This design was run with a modified .lib file in place of the original IHP SG13G2 PDK's. Gate delays, capacitances and power were changed (see the excerpt below), so these are not the results of the original IHP SG13G2. The PDK's .lef, .gds and wire RC files are unchanged.

[src/rtl/mod_exp_par.sv]
// ---------------------------------------------------------------------------
// mod_exp_par
// Modular exponentiation result = base^exponent mod modulus, computed with
// right-to-left square-and-multiply. Each squaring/multiplying step runs two
// bit-serial interleaved modular multipliers side by side, so one exponent
// bit costs WIDTH cycles of STEP plus one CHECK cycle.
//
// Ports
//   clk       : sole clock, rising edge
//   rst       : synchronous reset, active low
//   start     : request, sampled only while idle
//   base      : base (any value, may exceed modulus)
//   exponent  : exponent
//   modulus   : modulus (legal when >= 2)
//   result    : base^exponent mod modulus, held until the next done
//   busy      : high whenever the engine is not idle
//   done      : one-cycle pulse, valid together with result
//   err       : set with done when modulus < 2, cleared by the next start
// ---------------------------------------------------------------------------
module mod_exp_par #(
   parameter int WIDTH = 32
) (
   input  logic             clk,
   input  logic             rst,
   input  logic             start,
   input  logic [WIDTH-1:0] base,
   input  logic [WIDTH-1:0] exponent,
   input  logic [WIDTH-1:0] modulus,
   output logic [WIDTH-1:0] result,
   output logic             busy,
   output logic             done,
   output logic             err
);

   localparam int CW = (WIDTH > 1) ? $clog2(WIDTH) : 1;
   localparam logic [CW-1:0] CNT_MAX = CW'(WIDTH - 1);

   typedef enum logic [2:0] {
      IDLE,
      REDUCE,
      CHECK,
      STEP,
      FIN
   } state_t;

   state_t state, state_next;

   logic [WIDTH-1:0] base_q;
   logic [WIDTH-1:0] exp_q;
   logic [WIDTH-1:0] mod_q;
   logic [WIDTH-1:0] res_q;
   logic [WIDTH-1:0] br_q;
   logic [WIDTH:0]   acc1_q;
   logic [WIDTH:0]   acc2_q;
   logic [CW-1:0]    cnt_q;

   logic [WIDTH:0]   mul1_next;
   logic [WIDTH:0]   mul2_next;

   // One MSB-first interleaved multiply step. acc and addend are both below
   // m, so 2*acc and acc+addend stay below 2m and a single conditional
   // subtraction restores the invariant acc < m.
   function automatic logic [WIDTH:0] mm_step(
      input logic [WIDTH:0]   acc,
      input logic [WIDTH-1:0] addend,
      input logic             mbit,
      input logic [WIDTH-1:0] m
   );
      logic [WIDTH:0] t;
      logic [WIDTH:0] mx;
      mx = {1'b0, m};
      t  = acc << 1;
      if (t >= mx) t = t - mx;
      if (mbit) begin
         t = t + {1'b0, addend};
         if (t >= mx) t = t - mx;
      end
      return t;
   endfunction

   // Multiplier datapath. In REDUCE the base itself is the multiplier bit
   // stream against a multiplicand of 1, which folds an out-of-range base
   // into [0, m) without needing it to be reduced first. In STEP both
   // multipliers read the pre-step res and b_r, which stay constant for
   // the whole step.
   always_comb begin
      mul1_next = '0;
      mul2_next = '0;
      case (state)
         REDUCE: begin
            mul1_next = mm_step(acc1_q, WIDTH'(1), base_q[cnt_q], mod_q);
         end
         STEP: begin
            mul1_next = mm_step(acc1_q, br_q, res_q[cnt_q], mod_q);
            mul2_next = mm_step(acc2_q, br_q, br_q[cnt_q], mod_q);
         end
         default: begin
         end
      endcase
   end

   // State register.
   always_ff @(posedge clk) begin
      if (!rst) state <= IDLE;
      else      state <= state_next;
   end

   // Next-state logic and the state-decoded outputs busy/done.
   always_comb begin
      state_next = state;
      busy       = (state != IDLE);
      done       = (state == FIN);
      case (state)
         IDLE: begin
            if (start) begin
               if (modulus < WIDTH'(2)) state_next = FIN;
               else                     state_next = REDUCE;
            end
         end
         REDUCE: begin
            if (cnt_q == '0) state_next = CHECK;
         end
         CHECK: begin
            if (exp_q == '0) state_next = FIN;
            else             state_next = STEP;
         end
         STEP: begin
            if (cnt_q == '0) state_next = CHECK;
         end
         FIN: begin
            state_next = IDLE;
         end
         default: begin
            state_next = IDLE;
         end
      endcase
   end

   // Operand latches, exponentiation registers and the result/err outputs.
   // result is loaded on the transition into FIN so that it is already
   // valid during the cycle in which done is high.
   always_ff @(posedge clk) begin
      if (!rst) begin
         base_q <= '0;
         exp_q  <= '0;
         mod_q  <= '0;
         res_q  <= WIDTH'(1);
         br_q   <= '0;
         acc1_q <= '0;
         acc2_q <= '0;
         cnt_q  <= '0;
         result <= '0;
         err    <= 1'b0;
      end else begin
         case (state)
            IDLE: begin
               if (start) begin
                  base_q <= base;
                  exp_q  <= exponent;
                  mod_q  <= modulus;
                  res_q  <= WIDTH'(1);
                  br_q   <= '0;
                  acc1_q <= '0;
                  acc2_q <= '0;
                  cnt_q  <= CNT_MAX;
                  err    <= 1'b0;
                  if (modulus < WIDTH'(2)) begin
                     err    <= 1'b1;
                     result <= '0;
                  end
               end
            end
            REDUCE: begin
               acc1_q <= mul1_next;
               if (cnt_q == '0) br_q <= mul1_next[WIDTH-1:0];
               else             cnt_q <= cnt_q - 1'b1;
            end
            CHECK: begin
               acc1_q <= '0;
               acc2_q <= '0;
               cnt_q  <= CNT_MAX;
               if (exp_q == '0) result <= res_q;
            end
            STEP: begin
               acc1_q <= mul1_next;
               acc2_q <= mul2_next;
               if (cnt_q == '0) begin
                  if (exp_q[0]) res_q <= mul1_next[WIDTH-1:0];
                  br_q  <= mul2_next[WIDTH-1:0];
                  exp_q <= exp_q >> 1;
               end else begin
                  cnt_q <= cnt_q - 1'b1;
               end
            end
            default: begin
            end
         endcase
      end
   end

endmodule

[config.mk]
export PLATFORM = ihp-sg13g2
export DESIGN_NAME = mod_exp_par
export DESIGN_NICKNAME = d
export VERILOG_FILES = /design/src/rtl/mod_exp_par.sv
export SDC_FILE = /design/constraint.sdc
export NUM_CORES = 1
export LEC_CHECK = 0
export ABC_CLOCK_PERIOD_IN_PS = 7400
export BUFFER_PORTS_ARGS = -buffer_cell sg13g2_buf_2
export CAP_MARGIN = 20
export CORE_MARGIN = 25
export CORE_UTILIZATION = 30
export DETAILED_ROUTE_END_ITERATION = 10
export LIB_FILES = /design/modified/sg13g2_stdcell_typ_1p20V_25C.lib
export SYNTH_ARGS = -nofsm -noshare
export SYNTH_HDL_FRONTEND = slang
export SYNTH_SLANG_ARGS = --single-unit
[constraint.sdc]
create_clock -name clk -period 7.4 [get_ports clk]
set_clock_uncertainty 0.1 [all_clocks]
set_input_delay 0.74 -clock clk [delete_from_list [all_inputs] [get_ports clk]]
set_output_delay 0.74 -clock clk [all_outputs]
set_load 0.02 [all_outputs]
[ihp-sg13g2_excerpts/config.mk]
# From ihp-sg13g2/config.mk (excerpt)
# The design's config.mk overrides what is set with ?=.
export DONT_USE_CELLS += \
sg13g2_lgcp_1 \
sg13g2_sighold \
sg13g2_slgcp_1 \
sg13g2_dfrbp_2
export IO_PLACER_V ?= Metal2
export IO_PLACER_H ?= Metal3
export CORE_MARGIN ?= 17.5
export PLACE_DENSITY ?= 0.65
export MIN_ROUTING_LAYER    ?= Metal2
export MAX_ROUTING_LAYER    ?= Metal5
[ihp-sg13g2_excerpts/tech.lef]
# From ihp-sg13g2/lef/sg13g2_tech.lef (excerpt)
LAYER Metal2
  TYPE ROUTING ;
  DIRECTION VERTICAL ;
  PITCH 0.48 ;
  WIDTH 0.20 ;
END Metal2
LAYER Metal3
  TYPE ROUTING ;
  DIRECTION HORIZONTAL ;
  PITCH 0.42 ;
  WIDTH 0.20 ;
END Metal3
LAYER Metal4
  TYPE ROUTING ;
  DIRECTION VERTICAL ;
  PITCH 0.48 ;
  WIDTH 0.20 ;
END Metal4
LAYER Metal5
  TYPE ROUTING ;
  DIRECTION HORIZONTAL ;
  PITCH 0.42 ;
  WIDTH 0.20 ;
END Metal5
# From ihp-sg13g2/lef/sg13g2_stdcell.lef (excerpt)
SITE CoreSite
  CLASS CORE ;
  SIZE 0.48 BY 3.78 ;
END CoreSite
[ihp-sg13g2_excerpts/setRC.tcl]
# From ihp-sg13g2/setRC.tcl (excerpt)
# Resistance in kohm and capacitance in pF, per um of wire. Final timing uses extracted values instead.
set_layer_rc -layer Metal2 -resistance 2.53519E-03 -capacitance 1.69121E-04
set_layer_rc -layer Metal3 -resistance 1.54329E-03 -capacitance 1.82832E-04
set_layer_rc -layer Metal4 -resistance 6.31424E-04 -capacitance 1.66454E-04
set_layer_rc -layer Metal5 -resistance 6.84051E-04 -capacitance 8.57431E-05
set_wire_rc -signal -resistance 2.07259E-03 -capacitance 1.73072E-04
set_wire_rc -clock -resistance 2.48603E-03 -capacitance 1.44812E-04
[ihp-sg13g2_excerpts/modified/cells.lib]
/* Modified .lib (not the original IHP SG13G2 values) */
/* An excerpt, not the whole library; the values are the modified ones that the flow read. Cells:
   for some kinds of gate, the type with the most total area after synthesis (run 1). It also covers
   part of the worst setup path after layout (run 1). Delay tables are given for some arcs of that
   path, cut to the rows and columns near its slews and loads. Of an arc's conditions, only those
   that set its delay on the path are kept. Further tables are examples, with their first few index
   points only. Everything else is left out. */
/* /design/modified/sg13g2_stdcell_typ_1p20V_25C.lib (modified) */
library (sg13g2_stdcell_typ_1p20V_25C) {
  delay_model : table_lookup;
  capacitive_load_unit (1,pf);
  leakage_power_unit : "1pW";
  time_unit : "1ns";
  voltage_unit : "1V";
  nom_voltage : 1.2;
  power_lut_template (POWER_7x7ds1) {
    variable_1 : input_transition_time;
    variable_2 : total_output_net_capacitance;
  }
  lu_table_template (TIMING_DELAY_7x7ds1) {
    variable_1 : input_net_transition;
    variable_2 : total_output_net_capacitance;
  }
  power_lut_template (passive_POWER_7x1ds1) {
    variable_1 : input_transition_time;
  }
  cell (sg13g2_a21oi_1) {
    area : 9.072;
    cell_leakage_power : 125.925;
    pin (Y) {
      direction : "output";
      function : "!((A1*A2)+B1)";
    }
    pin (A1) {
      direction : "input";
      capacitance : 0.0020796;
    }
    pin (A2) {
      direction : "input";
      capacitance : 0.00210415;
    }
    pin (B1) {
      direction : "input";
      capacitance : 0.00198602;
    }
  }
  cell (sg13g2_a221oi_1) {
    area : 14.5152;
    pin (Y) {
      direction : "output";
      function : "!((A1*A2)+(B1*B2)+C1)";
      timing () {
        related_pin : "C1";
        timing_sense : negative_unate;
        timing_type : combinational;
        when : "(A1 * !A2 * !B1 * !B2)";
        cell_fall (TIMING_DELAY_7x7ds1) {
          index_1 ("0.0966, 0.174, 0.3294");
          index_2 ("0.001, 0.0234, 0.039");
          values ( \
            "0.037176, 0.0911562, 0.118874", \
            "0.0472494, 0.117123, 0.14957", \
            "0.0604046, 0.156292, 0.19763" \
          );
        }
      }
    }
    pin (A1) {
      direction : "input";
      capacitance : 0.00204692;
    }
    pin (A2) {
      direction : "input";
      capacitance : 0.0020717;
    }
    pin (B1) {
      direction : "input";
      capacitance : 0.00201793;
    }
    pin (B2) {
      direction : "input";
      capacitance : 0.00208421;
    }
    pin (C1) {
      direction : "input";
      capacitance : 0.00197057;
    }
  }
  cell (sg13g2_and2_1) {
    area : 9.072;
    cell_leakage_power : 114.216;
    pin (X) {
      direction : "output";
      function : "(A*B)";
      timing () {
        related_pin : "A";
        timing_sense : positive_unate;
        timing_type : combinational;
        cell_rise (TIMING_DELAY_7x7ds1) {
          index_1 ("0.0186, 0.0966, 0.174");
          index_2 ("0.001, 0.0234, 0.039");
          values ( \
            "0.053038, 0.108066, 0.143028", \
            "0.0787898, 0.134596, 0.169498", \
            "0.0956888, 0.152156, 0.187238" \
          );
        }
      }
    }
    pin (A) {
      direction : "input";
      capacitance : 0.00190692;
    }
    pin (B) {
      direction : "input";
      capacitance : 0.00190209;
    }
  }
  cell (sg13g2_buf_1) {
    area : 7.2576;
    cell_leakage_power : 86.0473;
    pin (X) {
      direction : "output";
      function : "A";
      timing () {
        related_pin : "A";
        timing_sense : positive_unate;
        timing_type : combinational;
        cell_rise (TIMING_DELAY_7x7ds1) {
          index_1 ("0.0186, 0.0966, 0.174");
          index_2 ("0.001, 0.0234, 0.039, 0.0648");
          values ( \
            "0.0432398, 0.100324, 0.138235, 0.200813", \
            "0.0721876, 0.129828, 0.167801, 0.23028", \
            "0.0902956, 0.148578, 0.186478, 0.249063" \
          );
        }
      }
    }
    pin (A) {
      direction : "input";
      capacitance : 0.00165227;
    }
  }
  cell (sg13g2_dfrbpq_1) {
    area : 48.9888;
    cell_leakage_power : 484.99;
    pin (Q) {
      direction : "output";
      function : "IQ";
      timing () {
        related_pin : "CLK";
        timing_sense : non_unate;
        timing_type : rising_edge;
        cell_rise (TIMING_DELAY_7x7ds1) {
          index_1 ("0.0186, 0.0966");
          index_2 ("0.0234, 0.039");
          values ( \
            "0.223772, 0.267521", \
            "0.262299, 0.306165" \
          );
        }
      }
    }
    pin (CLK) {
      direction : "input";
      capacitance : 0.00243732;
      internal_power () {
        rise_power (passive_POWER_7x1ds1) {
          index_1 ("0.0186, 0.0966");
          values ( \
            "0.0124829, 0.0120464" \
          );
        }
      }
    }
    pin (D) {
      direction : "input";
      capacitance : 0.00124927;
    }
    pin (RESET_B) {
      direction : "input";
      capacitance : 0.00447626;
    }
    ff (IQ,IQN) {
      clear : "RESET_B'";
      clocked_on : "CLK";
      next_state : "D";
    }
  }
  cell (sg13g2_inv_1) {
    area : 5.4432;
    cell_leakage_power : 86.3144;
    pin (Y) {
      direction : "output";
      function : "!(A)";
      timing () {
        related_pin : "A";
        timing_sense : negative_unate;
        timing_type : combinational;
        cell_rise (TIMING_DELAY_7x7ds1) {
          index_1 ("0.0186, 0.0966, 0.174");
          index_2 ("0.001, 0.0234, 0.039");
          values ( \
            "0.0162461, 0.0670686, 0.101228", \
            "0.0314684, 0.100629, 0.13615", \
            "0.0390728, 0.127214, 0.166877" \
          );
        }
      }
    }
    pin (A) {
      direction : "input";
      capacitance : 0.0029248;
    }
  }
  cell (sg13g2_mux4_1) {
    area : 38.1024;
    cell_leakage_power : 692.813;
    pin (X) {
      direction : "output";
      function : "(A0*(!S0*!S1))+(A1*(S0*!S1))+(A2*(!S0*S1))+(A3*(S0*S1))";
      timing () {
        related_pin : "A0";
        timing_sense : positive_unate;
        timing_type : combinational;
        cell_rise (TIMING_DELAY_7x7ds1) {
          index_1 ("0.0186, 0.0966, 0.174");
          index_2 ("0.001, 0.0234");
          values ( \
            "0.129243, 0.204145", \
            "0.160219, 0.235247", \
            "0.186123, 0.262042" \
          );
        }
      }
    }
    pin (A0) {
      direction : "input";
      capacitance : 0.00191986;
    }
    pin (A1) {
      direction : "input";
      capacitance : 0.00190422;
    }
    pin (A2) {
      direction : "input";
      capacitance : 0.00191892;
    }
    pin (A3) {
      direction : "input";
      capacitance : 0.00196154;
    }
    pin (S0) {
      direction : "input";
      capacitance : 0.00569166;
    }
    pin (S1) {
      direction : "input";
      capacitance : 0.00346245;
    }
  }
  cell (sg13g2_nand2_1) {
    area : 7.2576;
    cell_leakage_power : 83.683;
    pin (Y) {
      direction : "output";
      function : "!(A*B)";
      internal_power () {
        related_pin : "B";
        rise_power (POWER_7x7ds1) {
          index_1 ("0.0186, 0.0966");
          index_2 ("0.001, 0.0234, 0.039");
          values ( \
            "0.00186061, 0.00200133, 0.00197779", \
            "0.0017151, 0.00187149, 0.00187645" \
          );
        }
      }
    }
    pin (A) {
      direction : "input";
      capacitance : 0.00277049;
    }
    pin (B) {
      direction : "input";
      capacitance : 0.002859;
    }
  }
  cell (sg13g2_nand3_1) {
    area : 9.072;
    pin (Y) {
      direction : "output";
      function : "!(A*B*C)";
      timing () {
        related_pin : "C";
        timing_sense : negative_unate;
        timing_type : combinational;
        cell_fall (TIMING_DELAY_7x7ds1) {
          index_1 ("0.0186, 0.0966");
          index_2 ("0.001, 0.0234");
          values ( \
            "0.0600087, 0.202139", \
            "0.0870375, 0.234951" \
          );
        }
      }
    }
    pin (A) {
      direction : "input";
      capacitance : 0.00276458;
    }
    pin (B) {
      direction : "input";
      capacitance : 0.00288911;
    }
    pin (C) {
      direction : "input";
      capacitance : 0.00286;
    }
  }
  cell (sg13g2_nor2_1) {
    area : 7.2576;
    cell_leakage_power : 80.4358;
    pin (Y) {
      direction : "output";
      function : "!(A+B)";
    }
    pin (A) {
      direction : "input";
      capacitance : 0.00261498;
    }
    pin (B) {
      direction : "input";
      capacitance : 0.00251039;
    }
  }
  cell (sg13g2_nor3_1) {
    area : 9.072;
    pin (Y) {
      direction : "output";
      function : "!(A+B+C)";
      timing () {
        related_pin : "B";
        timing_sense : negative_unate;
        timing_type : combinational;
        cell_rise (TIMING_DELAY_7x7ds1) {
          index_1 ("0.0966, 0.174, 0.3294");
          index_2 ("0.001, 0.0234, 0.039");
          values ( \
            "0.0617491, 0.191292, 0.279057", \
            "0.0719507, 0.208085, 0.295901", \
            "0.0854022, 0.240145, 0.330118" \
          );
        }
      }
    }
    pin (A) {
      direction : "input";
      capacitance : 0.00258944;
    }
    pin (B) {
      direction : "input";
      capacitance : 0.00259914;
    }
    pin (C) {
      direction : "input";
      capacitance : 0.00249293;
    }
  }
  cell (sg13g2_o21ai_1) {
    area : 9.072;
    cell_leakage_power : 140.57;
    pin (Y) {
      direction : "output";
      function : "!((A1+A2)*B1)";
      timing () {
        related_pin : "B1";
        timing_sense : negative_unate;
        timing_type : combinational;
        when : "(!A1 * A2)";
        cell_fall (TIMING_DELAY_7x7ds1) {
          index_1 ("0.0186, 0.0966");
          index_2 ("0.0234, 0.039");
          values ( \
            "0.130438, 0.197272", \
            "0.171501, 0.239341" \
          );
        }
      }
    }
    pin (A1) {
      direction : "input";
      capacitance : 0.00246123;
    }
    pin (A2) {
      direction : "input";
      capacitance : 0.00243864;
    }
    pin (B1) {
      direction : "input";
      capacitance : 0.00234303;
    }
  }
  cell (sg13g2_or2_1) {
    area : 9.072;
    cell_leakage_power : 160.853;
    pin (X) {
      direction : "output";
      function : "(A+B)";
    }
    pin (A) {
      direction : "input";
      capacitance : 0.00222187;
    }
    pin (B) {
      direction : "input";
      capacitance : 0.00206741;
    }
  }
  cell (sg13g2_or4_1) {
    area : 14.5152;
    pin (X) {
      direction : "output";
      function : "(A+B+C+D)";
      timing () {
        related_pin : "C";
        timing_sense : positive_unate;
        timing_type : combinational;
        cell_fall (TIMING_DELAY_7x7ds1) {
          index_1 ("0.0186, 0.0966");
          index_2 ("0.001, 0.0234");
          values ( \
            "0.149614, 0.227589", \
            "0.172679, 0.251229" \
          );
        }
      }
    }
    pin (A) {
      direction : "input";
      capacitance : 0.00232906;
    }
    pin (B) {
      direction : "input";
      capacitance : 0.00224744;
    }
    pin (C) {
      direction : "input";
      capacitance : 0.00221795;
    }
    pin (D) {
      direction : "input";
      capacitance : 0.00214406;
    }
  }
  cell (sg13g2_tiehi) {
    area : 7.2576;
    cell_leakage_power : 70.8406;
    pin (L_HI) {
      direction : "output";
      function : "1";
    }
  }
  cell (sg13g2_xnor2_1) {
    area : 14.5152;
    cell_leakage_power : 140.232;
    pin (Y) {
      direction : "output";
      function : "!(A^B)";
      timing () {
        related_pin : "B";
        timing_sense : non_unate;
        timing_type : combinational;
        cell_rise (TIMING_DELAY_7x7ds1) {
          index_1 ("0.0966, 0.174");
          index_2 ("0.001, 0.0234");
          values ( \
            "0.0792111, 0.227034", \
            "0.0978465, 0.263022" \
          );
        }
      }
      internal_power () {
        related_pin : "B";
        rise_power (POWER_7x7ds1) {
          index_1 ("0.0186, 0.0966");
          index_2 ("0.001, 0.0234, 0.039");
          values ( \
            "0.00692055, 0.00689179, 0.00673478", \
            "0.0066272, 0.00676435, 0.00673102" \
          );
        }
      }
    }
    pin (A) {
      direction : "input";
      capacitance : 0.00500339;
    }
    pin (B) {
      direction : "input";
      capacitance : 0.0045286;
    }
  }
}
(results with the modified .lib)
## The excerpt's cells in the synthesized netlist (run 1)

Cells by type:

| cell | count | total area (um^2) |
|---|---|---|
| dfrbpq_1 | 265 | 12982.0 |
| xnor2_1 | 362 | 5254.5 |
| nand2_1 | 651 | 4724.7 |
| a21oi_1 | 495 | 4490.6 |
| nor2_1 | 471 | 3418.3 |
| o21ai_1 | 376 | 3411.1 |
| buf_1 | 448 | 3251.4 |
| a221oi_1 | 148 | 2148.2 |
| nand3_1 | 180 | 1633.0 |
| nor3_1 | 156 | 1415.2 |
| and2_1 | 119 | 1079.6 |
| mux4_1 | 25 | 952.6 |
| inv_1 | 142 | 772.9 |
| or2_1 | 58 | 526.2 |
| or4_1 | 21 | 304.8 |
| tiehi | 1 | 7.3 |
| types not in the excerpt (23) | 1272 | 15557.0 |
| all cells | 5190 | 61929.4 |

## Cell delays on the worst setup path of the routed design (run 1)

Extracted parasitics: loads include the wires, and delays are computed at the effective capacitance, not at the whole load.

| launch | value |
|---|---|
| kind | register to register |
| launch clock arrival | 0.2274 ns |

Arc by arc:

| cell | pins | edges | wire delay to the input (ns) | input slew (ns) | load capacitance (pF) | arc delay (ns) | output arrival (ns) |
|---|---|---|---|---|---|---|---|
| dfrbpq_1 | CLK -> Q | rise -> rise | 0.0000 | 0.0207 | 0.0347 | 0.2561 | 0.4835 |
| buf_1 | A -> X | rise -> rise | 0.0010 | 0.1476 | 0.0436 | 0.1908 | 0.6753 |
| xnor2_1 | B -> Y | rise -> rise | 0.0004 | 0.1589 | 0.0122 | 0.1754 | 0.8510 |
| nand4_1 | D -> Y | rise -> fall | 0.0002 | 0.1497 | 0.0139 | 0.2389 | 1.0902 |
| nor3_1 | B -> Y | fall -> rise | 0.0003 | 0.2031 | 0.0162 | 0.1689 | 1.2594 |
| nand4_1 | A -> Y | rise -> fall | 0.0003 | 0.1584 | 0.0124 | 0.2084 | 1.4681 |
| a21o_1 | A1 -> X | fall -> fall | 0.0002 | 0.1878 | 0.0302 | 0.1674 | 1.6356 |
| buf_1 | A -> X | fall -> fall | 0.0002 | 0.0783 | 0.0263 | 0.1219 | 1.7578 |
| buf_1 | A -> X | fall -> fall | 0.0008 | 0.0764 | 0.0323 | 0.1331 | 1.8917 |
| buf_1 | A -> X | fall -> fall | 0.0003 | 0.0919 | 0.0379 | 0.1494 | 2.0414 |
| nand3_1 | B -> Y | fall -> rise | 0.0009 | 0.1071 | 0.0102 | 0.0974 | 2.1397 |
| o21ai_1 | B1 -> Y | rise -> fall | 0.0000 | 0.0828 | 0.0287 | 0.1871 | 2.3268 |
| (+17 left out) | - | - | - | - | - | - | - |
| a221oi_1 | B1 -> Y | fall -> rise | 0.0000 | 0.0696 | 0.0096 | 0.1409 | 5.3729 |
| a221oi_1 | C1 -> Y | rise -> fall | 0.0000 | 0.1385 | 0.0038 | 0.0505 | 5.4235 |
| or4_1 | C -> X | fall -> fall | 0.0000 | 0.0696 | 0.0216 | 0.2365 | 5.6600 |
| a22oi_1 | B1 -> Y | fall -> rise | 0.0004 | 0.0958 | 0.0130 | 0.1191 | 5.7796 |
| buf_1 | A -> X | rise -> rise | 0.0001 | 0.1092 | 0.0416 | 0.1765 | 5.9562 |
| buf_1 | A -> X | rise -> rise | 0.0010 | 0.1518 | 0.0227 | 0.1412 | 6.0984 |
| buf_1 | A -> X | rise -> rise | 0.0004 | 0.0873 | 0.0370 | 0.1586 | 6.2574 |
| nand3_1 | B -> Y | rise -> fall | 0.0015 | 0.1360 | 0.0067 | 0.1327 | 6.3916 |
| xnor2_1 | B -> Y | fall -> fall | 0.0001 | 0.0925 | 0.0044 | 0.1222 | 6.5140 |
| a21oi_2 | A2 -> Y | fall -> rise | 0.0000 | 0.0510 | 0.0102 | 0.0666 | 6.5806 |
| nand3_1 | C -> Y | rise -> fall | 0.0001 | 0.0533 | 0.0046 | 0.0951 | 6.6758 |
| a21oi_1 | A2 -> Y | fall -> rise | 0.0000 | 0.0987 | 0.0035 | 0.0732 | 6.7490 |

| at the end point | value |
|---|---|
| arrival time | 6.7491 ns |
| required time | 7.4032 ns |
| setup slack | 0.6541 ns |

(results with the modified .lib)
==> impl_metrics.yaml, run 1 <==
job:
  maxCapViolations: 0
worst_hold_path:
  worstHoldStart: "base_q[20]$_SDFFE_PN0P_"
  whs_path_depth: 2
  whs_endpoint: "base_q[20]$_SDFFE_PN0P_"
  hold_path_class: "reg -> reg"
final_layout:
  final_util_pct: 30.8
  finalNetCount: 5405
  synthToLayoutAreaGrowth_pct: 1.56
  antenna_cells: 0
  final_layout_size_suffix_gt1_share_pct: 4.03
  layout.cells.non_filler: 5312
  multi_input_area_um2: 40500
  fillers: 14004
  register_area_um2: 13000
synthesis:
  ys_seq_elements: 265
  ys.flop_type: "dfrbpq_1"
  synth.area.top_cells: "dfrbpq_1, xnor2_1, nand2_1, a21oi_1, nor2_1"
  ys_types: 39
  synthTopCellsByCount: "nand2_1, a21oi_1, nor2_1, buf_1, o21ai_1"
  synthCells: 5190
  synth_top_cell_area_share_pct: 21.0
  syn_area_um2: 61900
  ys_seq_area_share_pct: 21.0
  yosysWarnings: 1
  synth.most_common_cell: "nand2_1"
  syn_avg_cell_area_um2: 11.9
  yosys.area.top_type: "dfrbpq_1"
power_and_ir_drop:
  clockPowerShare_pct: 12.2
  intPower_mw: 5.76
  power_leakage_nw: 10800
  power_frac_comb_pct: 64.0
  swShare_pct: 44.8
  pwr_density_cell_nw_per_um2: 166
  p_seq_share_pct: 23.8
  p_switching_mw: 4.69
  vdd_drop_max_uv: 5840
outcome:
  status: "finished clean"
floorplan:
  core_area_um2: 204000
  start_util_pct: 30.4
  ios: 134
  die_width_um: 504
  fp.dieH_um: 504
  num_rows: 119
  tapCellCount: 0
  die-area_um2: 254000
critical_path:
  critPathArrivalTime_ns: 6.75
  r2r_setup_slack_ns: 0.65
  r2r-start: "mod_q[21]$_SDFFE_PN0P_"
  crit_required_ns: 7.40
  end_kind: "register"
  max_stage_delay_ns: 0.30
  r2r_cells: 40
  cp-start-kind: "register"
  critical_path.max_fanout: 8
  r2r-end: "res_q[4]$_SDFFE_PN0P_"
  worst-setup-path-type: "reg -> reg"
  cp_slowest_cell: "a221oi_1"
drt:
  drc: 0
  vias: 37390
  drt_pass1_iterations: 6
  ant_nets: 0
  vias_per_cell: 7.04
  drt-wirelength-per-cell_um: 34.4
  drt-total-wl_um: 183000
  dr.first_iter.drc_count: 3072
timing:
  rsz0062_at_grt: "no"
  slew_headroom_pct: 75.6
  setup_violations: 0
  timing.final.crit_period_ns: 6.75
  setup-tns-final_ns: 0
  whs_ns: 0.173
  drv_fanout: 0
  finalHoldViolCount: 0
  worstMarginPinSlew_ns: 0.611
  fmaxAchievable_ghz: 0.148
  drv_slew: 0
  finalCritPeriodShare_pct: 91.2
clocking:
  cts-root-buf: "buf_16"
  cts_tree: "done"
  cts_setup_buffers: 0
  cts_resized: 0
  cts_buffers: 43
  cts_sinks: 265
  clkLatencyLatePin_ns: 0.23
  cts_max_level: 3
  hold_buffers: 0
  clk_pin_slew_ns: 0.02
  cts_buffer_depth: 3
place:
  dp_hpwl_um: 150000
  place_inst: 5261
  portBuffers: 133
  gp_congestion: 0.576
global_routing:
  antenna_found_initial: 0
  gr-total-overflow: 0
  grt_pass1_wl_um: 265000
  grt_max_degree: 9
  grt_usage_pct: 8.90
  grt_pass1_vias: 35106
==> per-layer routing <==
layer | GRT usage [%] | vias to the layer above | routed length, um
Metal5 | 0.0447 | - | 903
Metal4 | 0.610 | 87 | 15300
Metal3 | 15.3 | 1948 | 86800
Metal2 | 20.1 | 17604 | 79900
Metal1 | - | 17751 | -
==> per-stage QoR <==
step | setup WS (ns) | cell area (um^2) | total power [mW]
final | 0.654 | 62900 | 10.5
after global placement | 1.15 | 60600 | 8.85
after floorplan | 2.91 | 63900 | 7.86
after CTS | 0.924 | 62900 | 10.2
after detailed placement | 0.968 | 60600 | 8.90
after global routing | 0.133 | 62900 | 11.1
==> cell type report <==
class	instances	area share, %
Clock buffer	51	3.63
Inverter	149	1.32
Multi-Input combinational cell	4011	64.4
Sequential cell	265	20.6
Tie cell	265	3.06
Timing Repair Buffer	571	6.99
==> sequential cells by signal, indices dropped and copies added, names as in the netlist <==
register	flops
result	32
acc1_q	32
base_q	32
exp_q	32
cnt_q	5
err	1
mod_q	32
br_q	32
acc2_q	32
res_q	32
state	3
==> critical path, delay by kind of cell, from the launching register on <==
family	cells	cell delay [ns]
XOR/XNOR	3	0.55
AND/OR/NAND/NOR	13	1.99
flip-flops	1	0.26
buffers and inverters	7	1.07
AO/OA/AOI/OAI	17	2.63
==> logic make-up after synthesis <==
logic type,share of synthesized area (%)
muxes,2.89
buffers and inverters,13.7
and+or+nand+nor,30.6
DFF,21.0
AOI/OAI and AO/OA,21.0
other,0.0117
xor gates and xnor gates,10.8
==> worst max-delay path by stage <==
stage	start	to	slack, ns	depth (start not counted)
detailed placement	mod_q[21]$_SDFFE_PN0P_	res_q[4]$_SDFFE_PN0P_	0.97	41
global placement	mod_q[18]$_SDFFE_PN0P_	acc2_q[1]$_SDFFE_PN0P_	1.15	39
global route	mod_q[21]$_SDFFE_PN0P_	res_q[4]$_SDFFE_PN0P_	0.13	41
finish	mod_q[21]$_SDFFE_PN0P_	res_q[4]$_SDFFE_PN0P_	0.65	40
CTS	mod_q[21]$_SDFFE_PN0P_	res_q[4]$_SDFFE_PN0P_	0.92	41
floorplan	acc1_q[0]$_SDFFE_PN0P_	res_q[13]$_SDFFE_PN0P_	2.91	52
==> cells in the final DEF, fill, tap and decap left out, drive strengths merged, types with 108 or more instances in the layout <==
cell type and n:
nand2 655, buf 622, a21oi 504, nor2 471, o21ai 376, xnor2 362
dfrbpq 265, tiehi 265, nand3 180, nor3 157, inv 149, a221oi 148
nand2b 142, a22oi 136, and2 119, a21o 108
==> power groups by stage <==
stage	logic [mW]	registers (mW)	clock network, mW
floorplan	5.46	2.40	0
detailed placement	6.41	2.50	0
CTS	6.46	2.48	1.26
global placement	6.36	2.49	0
finish	6.70	2.49	1.28
global route	7.25	2.50	1.32
No activity file was read; power rests on OpenSTA's default activity.
==> inputs of run 2 (changes only) <==
--- a/config.mk
+++ b/config.mk
@@ -10,6 +10,7 @@
 export CAP_MARGIN = 20
 export CORE_MARGIN = 25
 export CORE_UTILIZATION = 30
+export CTS_BUF_LIST = sg13g2_buf_4
 export DETAILED_ROUTE_END_ITERATION = 10
 export LIB_FILES = /design/modified/sg13g2_stdcell_typ_1p20V_25C.lib
 export SYNTH_ARGS = -nofsm -noshare
(results with the modified .lib)
==> impl_metrics.yaml, run 2 (synthesis results as in run 1) <==
clocking:
  cts_sinks: 265
  cts_resized: 0
  cts-root-buf: "buf_4"
  cts_buffers: 84
  cts_max_level: 4
  clkLatencyLatePin_ns: 0.45
  cts_tree: "done"
  clk_pin_slew_ns: 0.03
  cts_buffer_depth: 3
  cts_setup_buffers: 0
  hold_buffers: 0
critical_path:
  end_kind: "register"
  cp_slowest_cell: "nor4_1"
  max_stage_delay_ns: 0.36
  critPathArrivalTime_ns: 6.94
  worst-setup-path-type: "reg -> reg"
  crit_required_ns: 7.56
  cp-start-kind: "register"
  r2r_cells: 40
  critical_path.max_fanout: 8
final_layout:
  layout.cells.non_filler: 5398
  antenna_cells: 0
  register_area_um2: 13000
  finalNetCount: 5446
  mostFrequentLayoutCell: "nand2_1"
  multi_input_area_um2: 40500
  synthToLayoutAreaGrowth_pct: 0.917
  final_layout_size_suffix_gt1_share_pct: 5.56
  final_cell_mix: "nand2_1, a21oi_1, nor2_1"
  fillers: 14083
floorplan:
  start_util_pct: 30.4
  tapCellCount: 0
  fp.dieH_um: 504
  num_rows: 119
  die_width_um: 504
  ios: 134
  die-area_um2: 254000
  core_area_um2: 204000
timing:
  timing.final.crit_period_ns: 6.78
  setup_violations: 0
  fmaxAchievable_ghz: 0.148
  finalHoldViolCount: 0
  finalCritPeriodShare_pct: 91.6
  drv_slew: 0
  rsz0062_at_grt: "no"
  setup-tns-final_ns: 0
  worstMarginPinSlew_ns: 0.649
  whs_ns: 0.176
  slew_headroom_pct: 74.1
  drv_fanout: 1
power_and_ir_drop:
  clockPowerShare_pct: 9.3
  pwr_density_cell_nw_per_um2: 162
  power_frac_comb_pct: 66.1
  power_leakage_nw: 10800
  intPower_mw: 5.45
  p_switching_mw: 4.65
  swShare_pct: 46.0
  p_seq_share_pct: 24.5
  vdd_drop_max_uv: 13200
global_routing:
  grt_pass1_vias: 35291
  gr-total-overflow: 0
  grt_pass1_wl_um: 265000
  grt_usage_pct: 8.94
  grt_max_degree: 17
  antenna_found_initial: 0
place:
  dp_hpwl_um: 150000
  gp_congestion: 0.576
  place_inst: 5261
  portBuffers: 133
drt:
  vias: 37493
  route.metal4.wl_um: 15700
  vias_per_cell: 6.95
  drt_pass1_iterations: 5
  dr.first_iter.drc_count: 3109
  drt-total-wl_um: 183000
  wl_metal2_um: 79500
  drc: 0
  ant_nets: 0
  drt-wirelength-per-cell_um: 33.9
  wl_metal3_um: 86900
job:
  maxCapViolations: 0
worst_hold_path:
  hold_path_class: "reg -> reg"
  whs_path_depth: 2
outcome:
  status: "finished with violations"
  violations: "max-fanout violations"
run 2: stage by stage:
stage / power, mW / utilization [%] / setup WS (ns) / area, um^2
floorplan: 7.86 / - / 2.91 / 63900
global placement: 8.85 / 29.7 / 1.15 / 60600
detailed placement: 8.90 / 29.7 / 0.968 / 60600
CTS: 9.86 / 30.6 / 0.933 / 62500
global route: 10.7 / 30.6 / 0.140 / 62500
finish: 10.1 / 30.6 / 0.621 / 62500
run 2: layer usage:
| metal | global-route usage (%) | up-vias | part of all wire, % |
|---|---|---|---|
| Metal1 | - | 17895 | - |
| Metal3 | 15.4 | 1986 | 47 |
| Metal5 | 0.0368 | - | 0.56 |
| Metal2 | 20.0 | 17516 | 43 |
| Metal4 | 0.676 | 96 | 8.6 |
run 2: power groups by stage:
| stage | sequential [mW] | combinational, mW | clock, mW |
|---|---|---|---|
| finish | 2.48 | 6.69 | 0.945 |
| global route | 2.49 | 7.25 | 1.01 |
| CTS | 2.47 | 6.45 | 0.930 |
| detailed placement | 2.50 | 6.41 | 0 |
| global placement | 2.49 | 6.36 | 0 |
| floorplan | 2.40 | 5.46 | 0 |
run 2: critical path, delay by kind of cell, from the launching register on:
family,cells,cell delay [ns]
xor gates and xnor gates,2,0.33
DFF,1,0.24
buffers and inverters,6,0.96
and+or+nand+nor,9,1.52
AOI/OAI and AO/OA,23,3.45
run 2: layout make-up:
type,count,area share [%]
inverters,149,1.32
flip-flops and latches,265,20.8
multi-input cells,4011,64.8
clock buffers,122,2.83
repair buffers,571,7.04
clock inverters,15,0.180
tie cells,265,3.08
run 2: final timing paths:
kind / from / to / slack, ns
worst max-delay path: mod_q[26]$_SDFFE_PN0P_ / acc1_q[2]$_SDFFE_PN0P_ / 0.62
worst min-delay path: base_q[20]$_SDFFE_PN0P_ / base_q[20]$_SDFFE_PN0P_ / 0.18
worst max register to register: mod_q[26]$_SDFFE_PN0P_ / acc1_q[2]$_SDFFE_PN0P_ / 0.62
worst min register to register: base_q[20]$_SDFFE_PN0P_ / base_q[20]$_SDFFE_PN0P_ / 0.18
